File: config.mk
export PLATFORM = asap7
export DESIGN_NAME = stream_joiner_arb
export DESIGN_NICKNAME = d
export VERILOG_FILES = /design/src/rtl/stream_joiner_arb_pkg.sv /design/src/rtl/sparse_lane_gate.sv /design/src/rtl/stream_joiner_arb.sv
export SDC_FILE = /design/constraint.sdc
export NUM_CORES = 1
export LEC_CHECK = 0
export BUFFER_PORTS_ARGS = -buffer_cell BUFx2_ASAP7_75t_R
export CORE_AREA = 2 2 10.9 11.1
export CORNER = TC
export CTS_BUF_LIST = BUFx16f_ASAP7_75t_R
export CTS_CLUSTER_SIZE = 14
export DETAILED_ROUTE_END_ITERATION = 12
export DIE_AREA = 0 0 12.9 13.1
export GPL_ROUTABILITY_DRIVEN = 0
export HOLD_SLACK_MARGIN = 5.0
export PLACE_DENSITY = 0.67
export SYNTH_ARGS = -nofsm -noshare
export SYNTH_HDL_FRONTEND = slang
export SYNTH_SLANG_ARGS = --single-unit
export TNS_END_PERCENT = 100
File: constraint.sdc
# times in ps, capacitances in fF
create_clock -name clk -period 341 [get_ports clk]
set_input_delay 51.15 -clock clk [delete_from_list [all_inputs] [get_ports clk]]
set_output_delay 51.15 -clock clk [all_outputs]
set_load 0.5 [all_outputs]
File: src/rtl/stream_joiner_arb_pkg.sv
// Shared definitions for the stream joiner arbiter.
// Contents: default word width, the stream terminator token, the index of the
// control-token flag bit, and the arbiter state encoding.
package stream_joiner_arb_pkg;

    localparam int DATA_W   = 17;
    localparam int CTRL_BIT = 16;

    // A stream lane ends when this exact word is transferred. Other words with
    // the control bit set are ordinary traffic as far as the arbiter is concerned.
    localparam logic [16:0] DONE_TOKEN = 17'h10100;

    typedef enum logic [1:0] {
        IDLE   = 2'd0,
        GRANT0 = 2'd1,
        GRANT1 = 2'd2
    } arb_state_t;

endpackage

File: src/rtl/sparse_lane_gate.sv
// One lane (coordinate or position) of the stream joiner.
// Selects the granted requester's word onto the shared output, detects the
// stream terminator, and holds the lane's done flag. Once the flag is set the
// lane stalls in both directions until the arbiter releases the grant.
// Ports:
//   clk, rst_n, flush   - clock, synchronous active-low reset, synchronous clear
//   en                  - state update enable (clock enable and tile enable)
//   active              - a grant is held and the tile is enabled
//   grant               - granted requester (0 or 1)
//   clear_flag          - arbiter release cycle: drop the done flag
//   data0/valid0/ready0 - requester 0 side of this lane
//   data1/valid1/ready1 - requester 1 side of this lane
//   out_data/out_valid/out_ready - shared downstream side of this lane
//   done                - lane has transferred its terminator
//
// Handshake: a word moves when valid and ready are both high at a rising
// clock edge; valid never depends on ready on the upstream side, and the
// requester readies depend combinationally on out_ready (zero-latency pass).
module sparse_lane_gate #(
    parameter int DATA_W = 17
) (
    input  logic              clk,
    input  logic              rst_n,
    input  logic              flush,
    input  logic              en,
    input  logic              active,
    input  logic              grant,
    input  logic              clear_flag,
    input  logic [DATA_W-1:0] data0,
    input  logic              valid0,
    output logic              ready0,
    input  logic [DATA_W-1:0] data1,
    input  logic              valid1,
    output logic              ready1,
    output logic [DATA_W-1:0] out_data,
    output logic              out_valid,
    input  logic              out_ready,
    output logic              done
);
    import stream_joiner_arb_pkg::*;

    localparam logic [DATA_W-1:0] DONE_W = DATA_W'(DONE_TOKEN);

    logic              done_q;
    logic [DATA_W-1:0] sel_data;
    logic              sel_valid;
    logic              xfer;

    always_comb begin
        sel_data  = grant ? data1  : data0;
        sel_valid = grant ? valid1 : valid0;
    end

    // Both directions are masked by done_q so a finished lane can neither emit
    // nor consume while the other lane catches up.
    assign out_data  = sel_data;
    assign out_valid = active & ~done_q & sel_valid;
    assign ready0    = active & ~grant & out_ready & ~done_q;
    assign ready1    = active &  grant & out_ready & ~done_q;
    assign xfer      = out_valid & out_ready;
    assign done      = done_q;

    always_ff @(posedge clk) begin
        if (!rst_n || flush) begin
            done_q <= 1'b0;
        end else if (en) begin
            if (clear_flag) begin
                done_q <= 1'b0;
            end else if (xfer && (sel_data == DONE_W)) begin
                done_q <= 1'b1;
            end
        end
    end

endmodule

File: src/rtl/stream_joiner_arb.sv
// Shares one intersect unit between two requesters, one whole stream at a
// time. A stream is a coordinate lane and a position lane, each terminated by
// DONE_TOKEN. The grant is released only after both lanes have finished, in a
// dedicated release cycle in which no word moves; the next grant then goes
// round-robin to the other requester if it is waiting.
// Ports:
//   clk, rst_n, clk_en, flush, tile_en - clocking and control
//   req{0,1}_coord[_valid/_ready]      - requester coordinate streams
//   req{0,1}_pos[_valid/_ready]        - requester position streams
//   coord_out[_valid/_ready], pos_out[_valid/_ready] - shared unit side
//   grant_id, busy                     - current / last grant, grant held
//   stream_cnt_0, stream_cnt_1         - completed streams, wrapping
//   dbg_state                          - arbiter state encoding (arb_state_t)
//
// Handshake: valid/ready, a word transfers on a rising edge where both are
// high; lanes pass through combinationally with zero latency.
module stream_joiner_arb #(
    parameter int DATA_W = 17,
    parameter int CNT_W  = 8
) (
    input  logic              clk,
    input  logic              rst_n,
    input  logic              clk_en,
    input  logic              flush,
    input  logic              tile_en,
    input  logic [DATA_W-1:0] req0_coord,
    input  logic              req0_coord_valid,
    output logic              req0_coord_ready,
    input  logic [DATA_W-1:0] req1_coord,
    input  logic              req1_coord_valid,
    output logic              req1_coord_ready,
    input  logic [DATA_W-1:0] req0_pos,
    input  logic              req0_pos_valid,
    output logic              req0_pos_ready,
    input  logic [DATA_W-1:0] req1_pos,
    input  logic              req1_pos_valid,
    output logic              req1_pos_ready,
    output logic [DATA_W-1:0] coord_out,
    output logic              coord_out_valid,
    input  logic              coord_out_ready,
    output logic [DATA_W-1:0] pos_out,
    output logic              pos_out_valid,
    input  logic              pos_out_ready,
    output logic              grant_id,
    output logic              busy,
    output logic [CNT_W-1:0]  stream_cnt_0,
    output logic [CNT_W-1:0]  stream_cnt_1,
    output logic [1:0]        dbg_state
);
    import stream_joiner_arb_pkg::*;

    arb_state_t       state_q;
    arb_state_t       state_d;
    logic             last_grant_q;
    logic [CNT_W-1:0] cnt0_q;
    logic [CNT_W-1:0] cnt1_q;

    logic en;
    logic active;
    logic grant;
    logic any0;
    logic any1;
    logic coord_done;
    logic pos_done;
    logic rel;

    assign en     = clk_en & tile_en;
    assign active = tile_en & (state_q != IDLE);
    assign grant  = (state_q == GRANT1);
    assign any0   = req0_coord_valid | req0_pos_valid;
    assign any1   = req1_coord_valid | req1_pos_valid;
    // Release cycle: both lanes already finished, so both are stalled and no
    // word can move while the grant is handed over.
    assign rel    = (state_q != IDLE) & coord_done & pos_done;

    sparse_lane_gate #(.DATA_W(DATA_W)) coord_lane (
        .clk        (clk),
        .rst_n      (rst_n),
        .flush      (flush),
        .en         (en),
        .active     (active),
        .grant      (grant),
        .clear_flag (rel),
        .data0      (req0_coord),
        .valid0     (req0_coord_valid),
        .ready0     (req0_coord_ready),
        .data1      (req1_coord),
        .valid1     (req1_coord_valid),
        .ready1     (req1_coord_ready),
        .out_data   (coord_out),
        .out_valid  (coord_out_valid),
        .out_ready  (coord_out_ready),
        .done       (coord_done)
    );

    sparse_lane_gate #(.DATA_W(DATA_W)) pos_lane (
        .clk        (clk),
        .rst_n      (rst_n),
        .flush      (flush),
        .en         (en),
        .active     (active),
        .grant      (grant),
        .clear_flag (rel),
        .data0      (req0_pos),
        .valid0     (req0_pos_valid),
        .ready0     (req0_pos_ready),
        .data1      (req1_pos),
        .valid1     (req1_pos_valid),
        .ready1     (req1_pos_ready),
        .out_data   (pos_out),
        .out_valid  (pos_out_valid),
        .out_ready  (pos_out_ready),
        .done       (pos_done)
    );

    // State register. Reset and flush win over clk_en and tile_en.
    always_ff @(posedge clk) begin
        if (!rst_n || flush) begin
            state_q <= IDLE;
        end else if (en) begin
            state_q <= state_d;
        end
    end

    // Next-state logic.
    always_comb begin
        state_d = state_q;
        case (state_q)
            IDLE: begin
                if (any0 && any1) begin
                    state_d = last_grant_q ? GRANT0 : GRANT1;
                end else if (any0) begin
                    state_d = GRANT0;
                end else if (any1) begin
                    state_d = GRANT1;
                end
            end
            GRANT0: begin
                if (rel) begin
                    if (any1)      state_d = GRANT1;
                    else if (any0) state_d = GRANT0;
                    else           state_d = IDLE;
                end
            end
            GRANT1: begin
                if (rel) begin
                    if (any0)      state_d = GRANT0;
                    else if (any1) state_d = GRANT1;
                    else           state_d = IDLE;
                end
            end
            default: state_d = IDLE;
        endcase
    end

    // Round-robin pointer and completed-stream counters. last_grant resets to
    // 1 so requester 0 wins the first tie.
    always_ff @(posedge clk) begin
        if (!rst_n || flush) begin
            last_grant_q <= 1'b1;
            cnt0_q       <= '0;
            cnt1_q       <= '0;
        end else if (en && rel) begin
            last_grant_q <= grant;
            if (grant) cnt1_q <= cnt1_q + CNT_W'(1);
            else       cnt0_q <= cnt0_q + CNT_W'(1);
        end
    end

    // Output logic.
    always_comb begin
        busy         = (state_q != IDLE);
        grant_id     = (state_q == IDLE) ? last_grant_q : grant;
        stream_cnt_0 = cnt0_q;
        stream_cnt_1 = cnt1_q;
        dbg_state    = state_q;
    end

endmodule

==> parameters.txt, run 1 <==
Parameter                              Value

Floorplan
  Initial core utilization    0.345
  Area of the core    78.4 sq um
  # rows    33
  X dimension of the die    12.9 um
  Die ar.    about 170 sq um
  Die H    13.1 um
  I/O pins    between 100 and 150

CTS
  Number of H-tree levels    1
  Longest Clk Path Bufs    2
  Root buffer selected by CTS    BUFx16f
  Clock latency at the later pin of the worst-skew pair    36 ps
  Total clock buffers created by CTS    3
  TritonCTS sink count    21
  Clock tree from TritonCTS    built
  Postcts setup bufs    0
  Clock Pin Slew Worst Setup and Hold Paths    10 ps
  Hold bufs inserted after CTS    0
  Number of cells upsized or downsized after cts    0

Critical path
  Startpoint kind of the worst setup timing path    flop
  Crit path cell chain    INVx1, BUFx3, AND2x2, AO32x1, AND2x2, BUFx2
  Kind of cell adding the most delay to the critical path    buffers and inverters
  Cell count along the critical path    6
  Arrival time of data at the critical path endpoint    271 ps
  Endpoint required time on the critical path    290 ps
  Critical Path Most Common Cell    AND2x2
  Slowest library cell on the worst path    DFFHQNx1
  Classification of the worst setup path    flop to output pin
  Crit path max fanout    21
  Cells on worst reg2reg path    5
  Endpoint kind of the worst setup timing path    output pin
  Max stage delay on crit path    between 50 and 60 ps
  Sum of buffers and inverters on the critical path    3
  Register-to-register setup slack    roughly 55 ps

STA
  Slew Limit Headroom    0.742
  Number of slew-limit violations in the final report    0
  Worst setup slack after layout    ~18 ps
  Final Hold Fails    0
  Period minus WS final    ~320 ps
  Transition time at the pin with the least slew margin    82.6 ps
  Top achievable clock speed    3.10 GHz
  Ratio of final minimum period to clock period    0.946
  Sum Neg Setup Slack    0 ps
  RSZ-0062 raised after global routing    false
  Final Skew    1.17 ps
  Final Setup Violations    0

Global route
  Number of global-route vias before repair    2878
  First-pass GRT wire length    1370 um
  Largest net degree at the start of global routing    42
  Total routing resource utilization after global routing    0.0628
  Gr ovfl total    0

Placed design
  Post-detailed-placement half-perimeter wirelength    794 um
  Placed Cells    450
  Pre-CTS setup slack    46.6 ps
  Port Buf Inserts    138

Synthesis
  Warnings from Yosys    1
  Post-synthesis share of cell area spent on full adders, half adders and majority gates    0
  XOR/XNOR Fraction of Synth Area    0.0366
  Avg Cell Area, Syn    0.106 sq um
  Synth unique cells    30
  Number of instances in the synthesized netlist    256
  Mapped cell area    between 20 and 30 sq um
  Sequential area share after synthesis    0.226
  Flip-flop and latch count after synthesis    21
  Area share of and/or/nand/nor cells after synthesis    0.390
  Net count of the mapped netlist    335
  Largest family of logic cells by synthesized area    simple AND/OR/NAND/NOR gates
  Compound-cell area share of the yosys netlist    0.238

Power and ir drop
  Internal power component    0.169 mW
  Proportion of power drawn by the clock network    0.404
  Power per cell area    5620 nW/um^2
  Fraction of power consumed by combinational cells    0.261
  Leakage power of the design    37.2 nW
  Sw Pwr    roughly 0.053 mW
  Maximum vdd drop    ~0.0035 V
  Switching Share    0.239
  Sequential power share    0.336

Min path
  WHS Path Cells    4
  Tightest Hold Check Type    primary input to flop

Finish
  Total Nets Final    468
  Final antenna diode count    0
  Ratio of cells with drive above 1 in the final layout    0.461
  Layout Area Growth over Synthesis    45.7%
  Non-filler instance count after layout    454

Routing
  DRT antenna net count    0
  Vias after detailed routing    2909
  Detailed Route WL    921 um
  Wire per inst    2.03 um
  Remaining DRCs    0
  Number of iterations in the first detailed-routing pass    3
  Drt first-iter violations    50
  Detailed-route vias per instance    6.41

Run status
  Status    complete, no violations

Job
  Max-cap viol count    0
[stage by stage]
step	hold slack (ps)	instance area, sq um	util	power (mW)
final	67.8	39.4	0.503	0.222
after global routing	70.7	39.4	0.503	0.228
after CTS	67.2	39.4	0.503	0.223
after detailed placement	69.5	38.4	0.490	0.134
after global placement	68.2	38.4	0.490	0.134
after floorplan	66.5	27.1	-	0.102
[power by group through the flow]
stage	clock network, mW	logic, mW	registers (mW)
after floorplan	0	0.0262	0.0760
after global placement	0	0.0580	0.0761
after detailed placement	0	0.0581	0.0761
after CTS	0.0902	0.0583	0.0744
after global routing	0.0924	0.0611	0.0744
final	0.0894	0.0577	0.0744
[state kept, by name, summed over array words and instances (netlist names)]
signal           flops
dbg_state            2
coord_lane.done      1
pos_lane.done        1
last_grant_q         1
stream_cnt_0         8
stream_cnt_1         8
[Yosys cell counts]
master | count | area, sq um
OAI21x1 | 12 | 1.40
AND2x2 | 10 | 0.875
OR5x1 | 9 | 1.05
XOR2x2 | 1 | 0.160
XNOR2x2 | 3 | 0.481
NOR2x1 | 1 | 0.0875
NAND2x1 | 10 | 0.875
BUFx2 | 16 | 1.17
XNOR2x1 | 2 | 0.350
NAND2x2 | 1 | 0.146
AO21x1 | 36 | 3.15
BUFx6f | 1 | 0.146
INVx1 | 34 | 1.49
AND4x1 | 5 | 0.510
OR2x2 | 6 | 0.525
OA211x2 | 4 | 0.467
AOI21x1 | 2 | 0.233
OR4x1 | 12 | 1.22
AOI211x1 | 1 | 0.175
OA22x2 | 1 | 0.146
AO221x1 | 2 | 0.292
AOI221x1 | 1 | 0.204
AO32x1 | 2 | 0.233
AND3x2 | 2 | 0.204
DFFHQNx1 | 21 | 6.12
BUFx3 | 1 | 0.0875
AOI22x1 | 1 | 0.146
OR3x1 | 13 | 1.14
INVx2 | 1 | 0.0583
AND3x1 | 45 | 3.94
[cells by family (layout without fill, tap and decap cells)]
logic type      after synthesis  in the layout
buf+inv                      53            185
flops                        21             21
simple gates                114            114
xor+xnor                      6              6
compound gates               62             62
[routing by layer]
layer | vias to the layer above | wire [um] | track usage
M5 | 0 | 117 | 0.0378
M4 | 91 | 154 | 0.0512
M6 | 0 | 0 | 0
M2 | 1413 | 291 | 0.113
M7 | - | 0 | 0
M1 | 1175 | - | -
M3 | 230 | 358 | 0.111
[worst paths after layout]
kind,start,to
worst min register to register,stream_cnt_1[1],stream_cnt_1[1]
worst min-delay path,req1_pos[9],pos_lane.done
worst max register to register,pos_lane.done,stream_cnt_0[7]
worst max-delay path,dbg_state[1],pos_out_valid
[layout make-up]
cell class                 instances  area (sq um)
fill                             466          39.0
multi-input combinational        182          18.0
timing repair buffer             146          10.8
sequential                        21          6.12
tap                               66          1.92
inverter                          35          1.55
clock buffer                       3         0.962
clock inverter                     1        0.0583
[placed cells by master, fill, tap and decap left out, types with 2 or more instances in the layout]
cell	instances
OR3x1	13
AND4x1	5
OR4x1	12
BUFx2	138
OR2x2	6
NAND2x1	10
BUFx16f	3
DFFHQNx1	21
AO221x1	2
INVx2	2
AO32x1	2
BUFx3	7
AND3x2	2
XNOR2x2	3
AOI21x1	2
OAI21x1	12
OA211x2	4
AND3x1	45
AO21x1	36
OR5x1	9
XNOR2x1	2
AND2x2	10
INVx1	34
[worst reg2reg max path, stage delays in order (launching register included)]
cell and delay [ps]:
DFFHQNx1 62, OR2x2 36, OR5x1 62, OR5x1 68, OAI21x1 18, AND3x2 29
Note: power is estimated with default switching activity, not from simulation.
==> inputs of run 2 (changes only) <==
Settings changed: CORE_AREA 2 2 10.9 11.1 to 2 2 10.5 11.6, DIE_AREA 0 0 12.9 13.1 to 0 0 12.5 13.6.
==> run 2 against run 1 <==
Net effect:
- power decreased by 0.29%
- global-route usage increased by 0.10 points
- flip-flop and latch count stayed put
- worst setup slack lost 0.85 ps
- sequential power barely moved
- critical path type unchanged
- largest cell class unchanged
==> parameters.txt, run 2 (synthesis results as in run 1) <==
Parameter                              Value

CTS
  Postcts setup bufs    0 (unchanged)
  Hold bufs inserted after CTS    0 (unchanged)
  Total clock buffers created by CTS    3 (unchanged)
  Clock latency at the later pin of the worst-skew pair    36 ps (about the same)
  Longest Clk Path Bufs    2 (unchanged)
  Clock tree from TritonCTS    built
  TritonCTS sink count    21 (unchanged)
  Root buffer selected by CTS    BUFx16f
  Number of H-tree levels    1 (unchanged)
  Number of cells upsized or downsized after cts    0 (unchanged)
  Clock Pin Slew Worst Setup and Hold Paths    10 ps (about the same)

Min path
  Beginning of the worst hold path    req1_pos[9]
  WHS Path Cells    4 (unchanged)
  Tightest Hold Check Type    primary input to flop
  Worst-case hold path end point    pos_lane.done

Routing
  Detailed-route vias per instance    6.39 (-0.21%)
  Number of iterations in the first detailed-routing pass    4 (+1)
  Wire per inst    2.07 um (+1.8%)
  Remaining DRCs    0 (unchanged)
  Detailed Route WL    938 um (+1.8%)
  Drt first-iter violations    76 (+52%)
  Vias after detailed routing    2903 (-0.21%)
  DRT antenna net count    0 (unchanged)

Floorplan
  Initial core utilization    0.350 (+0.00488)
  Die H    13.6 um (+3.8%)
  # rows    34 (+3.0%)
  I/O pins    139 (unchanged)
  X dimension of the die    12.5 um (-3.1%)
  Die ar.    170 sq um (+0.60%)
  Area of the core    77.3 sq um (-1.4%)

Finish
  Ratio of cells with drive above 1 in the final layout    0.459 (-0.00279)
  Util after Layout    0.509 (+0.00598)
  Final antenna diode count    0 (unchanged)
  Most common cell after layout, fill and taps aside    BUFx2
  Total Nets Final    466 (-0.43%)
  Layout Area Growth over Synthesis    45.3%
  Leading cell types in the layout, fill and taps excluded    BUFx2 (138), AND3x1 (45), AO21x1 (36)

STA
  Top achievable clock speed    3.09 GHz (-0.26%)
  Number of slew-limit violations in the final report    0 (unchanged)
  Worst setup slack after layout    17.6 ps (-0.849 ps)
  Final Skew    1.32 ps (+0.148 ps)
  Period minus WS final    323 ps (+0.849 ps)
  Final Setup Violations    0 (unchanged)
  Worst hold slack    69.8 ps (+1.96 ps)
  Final Hold Fails    0 (unchanged)
  Transition time at the pin with the least slew margin    83.1 ps (+0.510 ps)
  Slew Limit Headroom    0.740 (-0.00160)
  Ratio of final minimum period to clock period    0.948 (+0.00249)
  Sum Neg Setup Slack    0 ps (unchanged)
  RSZ-0062 raised after global routing    false

Job
  Max-cap viol count    0 (unchanged)

Global route
  Number of global-route vias before repair    2915 (+1.3%)
  First-pass GRT wire length    1400 um (+2.0%)
  Largest net degree at the start of global routing    40 (-4.8%)
  Gr ovfl total    0 (unchanged)
  Total routing resource utilization after global routing    0.0638 (+0.00103)

Run status
  Status    complete, no violations

Critical path
  Endpoint required time on the critical path    290 ps (about the same)
  Cells on worst reg2reg path    5 (unchanged)
  Crit path max fanout    22 (+4.8%)
  Classification of the worst setup path    flop to output pin
  Register-to-register setup slack    51 ps (-5 ps)
  Worst r2r dst    stream_cnt_1[7]
  Origin of the critical flop-to-flop path    pos_lane.done
  Startpoint kind of the worst setup timing path    flop
  Endpoint kind of the worst setup timing path    output pin
  Arrival time of data at the critical path endpoint    272 ps (about the same)

Power and ir drop
  Fraction of power consumed by combinational cells    0.260 (about the same)
  Leakage power of the design    36.9 nW (-0.78%)
  Proportion of power drawn by the clock network    0.402 (-0.002)
  Switching Share    0.238 (-0.000503)
  Sum of internal, switching and leakage power    0.221 mW (-0.29%)
  Sequential power share    0.338 (+0.002)
  Power per cell area    5610 nW/um^2 (about the same)
  Sw Pwr    0.0527 mW (-0.50%)
  Internal power component    0.168 mW (-0.23%)
  Maximum vdd drop    0.00253 V (-29%)

Placed design
  Port Buf Inserts    138 (unchanged)
  Post-detailed-placement half-perimeter wirelength    812 um (+2.3%)
  Pre-CTS setup slack    41.8 ps (-4.78 ps)
[run 2: worst max path at each step]
stage                        from               to  slack (ps)  cells after the start
floorplan           pos_lane.done  stream_cnt_0[7]          62                      5
detailed placement   dbg_state[1]    pos_lane.done          42                      6
global placement          tile_en  stream_cnt_1[7]          47                      6
global route         dbg_state[0]    pos_out_valid          10                      5
finish               dbg_state[0]    pos_out_valid          18                      5
CTS                  dbg_state[1]       pos_out[9]           6                      5
[run 2: critical path, stage by stage (launching register included)]
cell and delay (ps):
DFFHQNx1 68, BUFx3 45, AND2x2 42, AO32x1 38
AND2x2 21, BUFx2 19
[run 2: per-layer routing]
metal  up-vias  wire length (um)  GRT usage
M1        1170                 -          -
M2        1419               284      0.104
M3         238               379      0.114
M4          76               195     0.0730
M5           0                79     0.0277
M6           0                 0          0
M7           -                 0          0
[run 2: stage by stage]
stage,instances,cell area [sq um]
after floorplan,256,27.1
after global placement,450,38.3
after detailed placement,450,38.3
after CTS,454,39.3
after global routing,454,39.4
final,454,39.4
[run 2: area by class of cell]
| cell class | count | area, sq um |
|---|---|---|
| clock buffers | 3 | 0.962 |
| clock inverters | 1 | 0.0437 |
| fillers | 453 | 38.0 |
| inverters | 35 | 1.56 |
| multi-input cells | 182 | 18.0 |
| flip-flops and latches | 21 | 6.12 |
| well taps | 68 | 1.98 |
| repair buffers | 144 | 10.7 |
[run 2: power by group through the flow]
stage                     logic, mW  registers, mW  clock network, mW
after detailed placement     0.0578         0.0764                  0
after floorplan              0.0262         0.0760                  0
after CTS                    0.0580         0.0747             0.0888
after global placement       0.0577         0.0763                  0
after global routing         0.0606         0.0747             0.0914
final                        0.0574         0.0747             0.0888
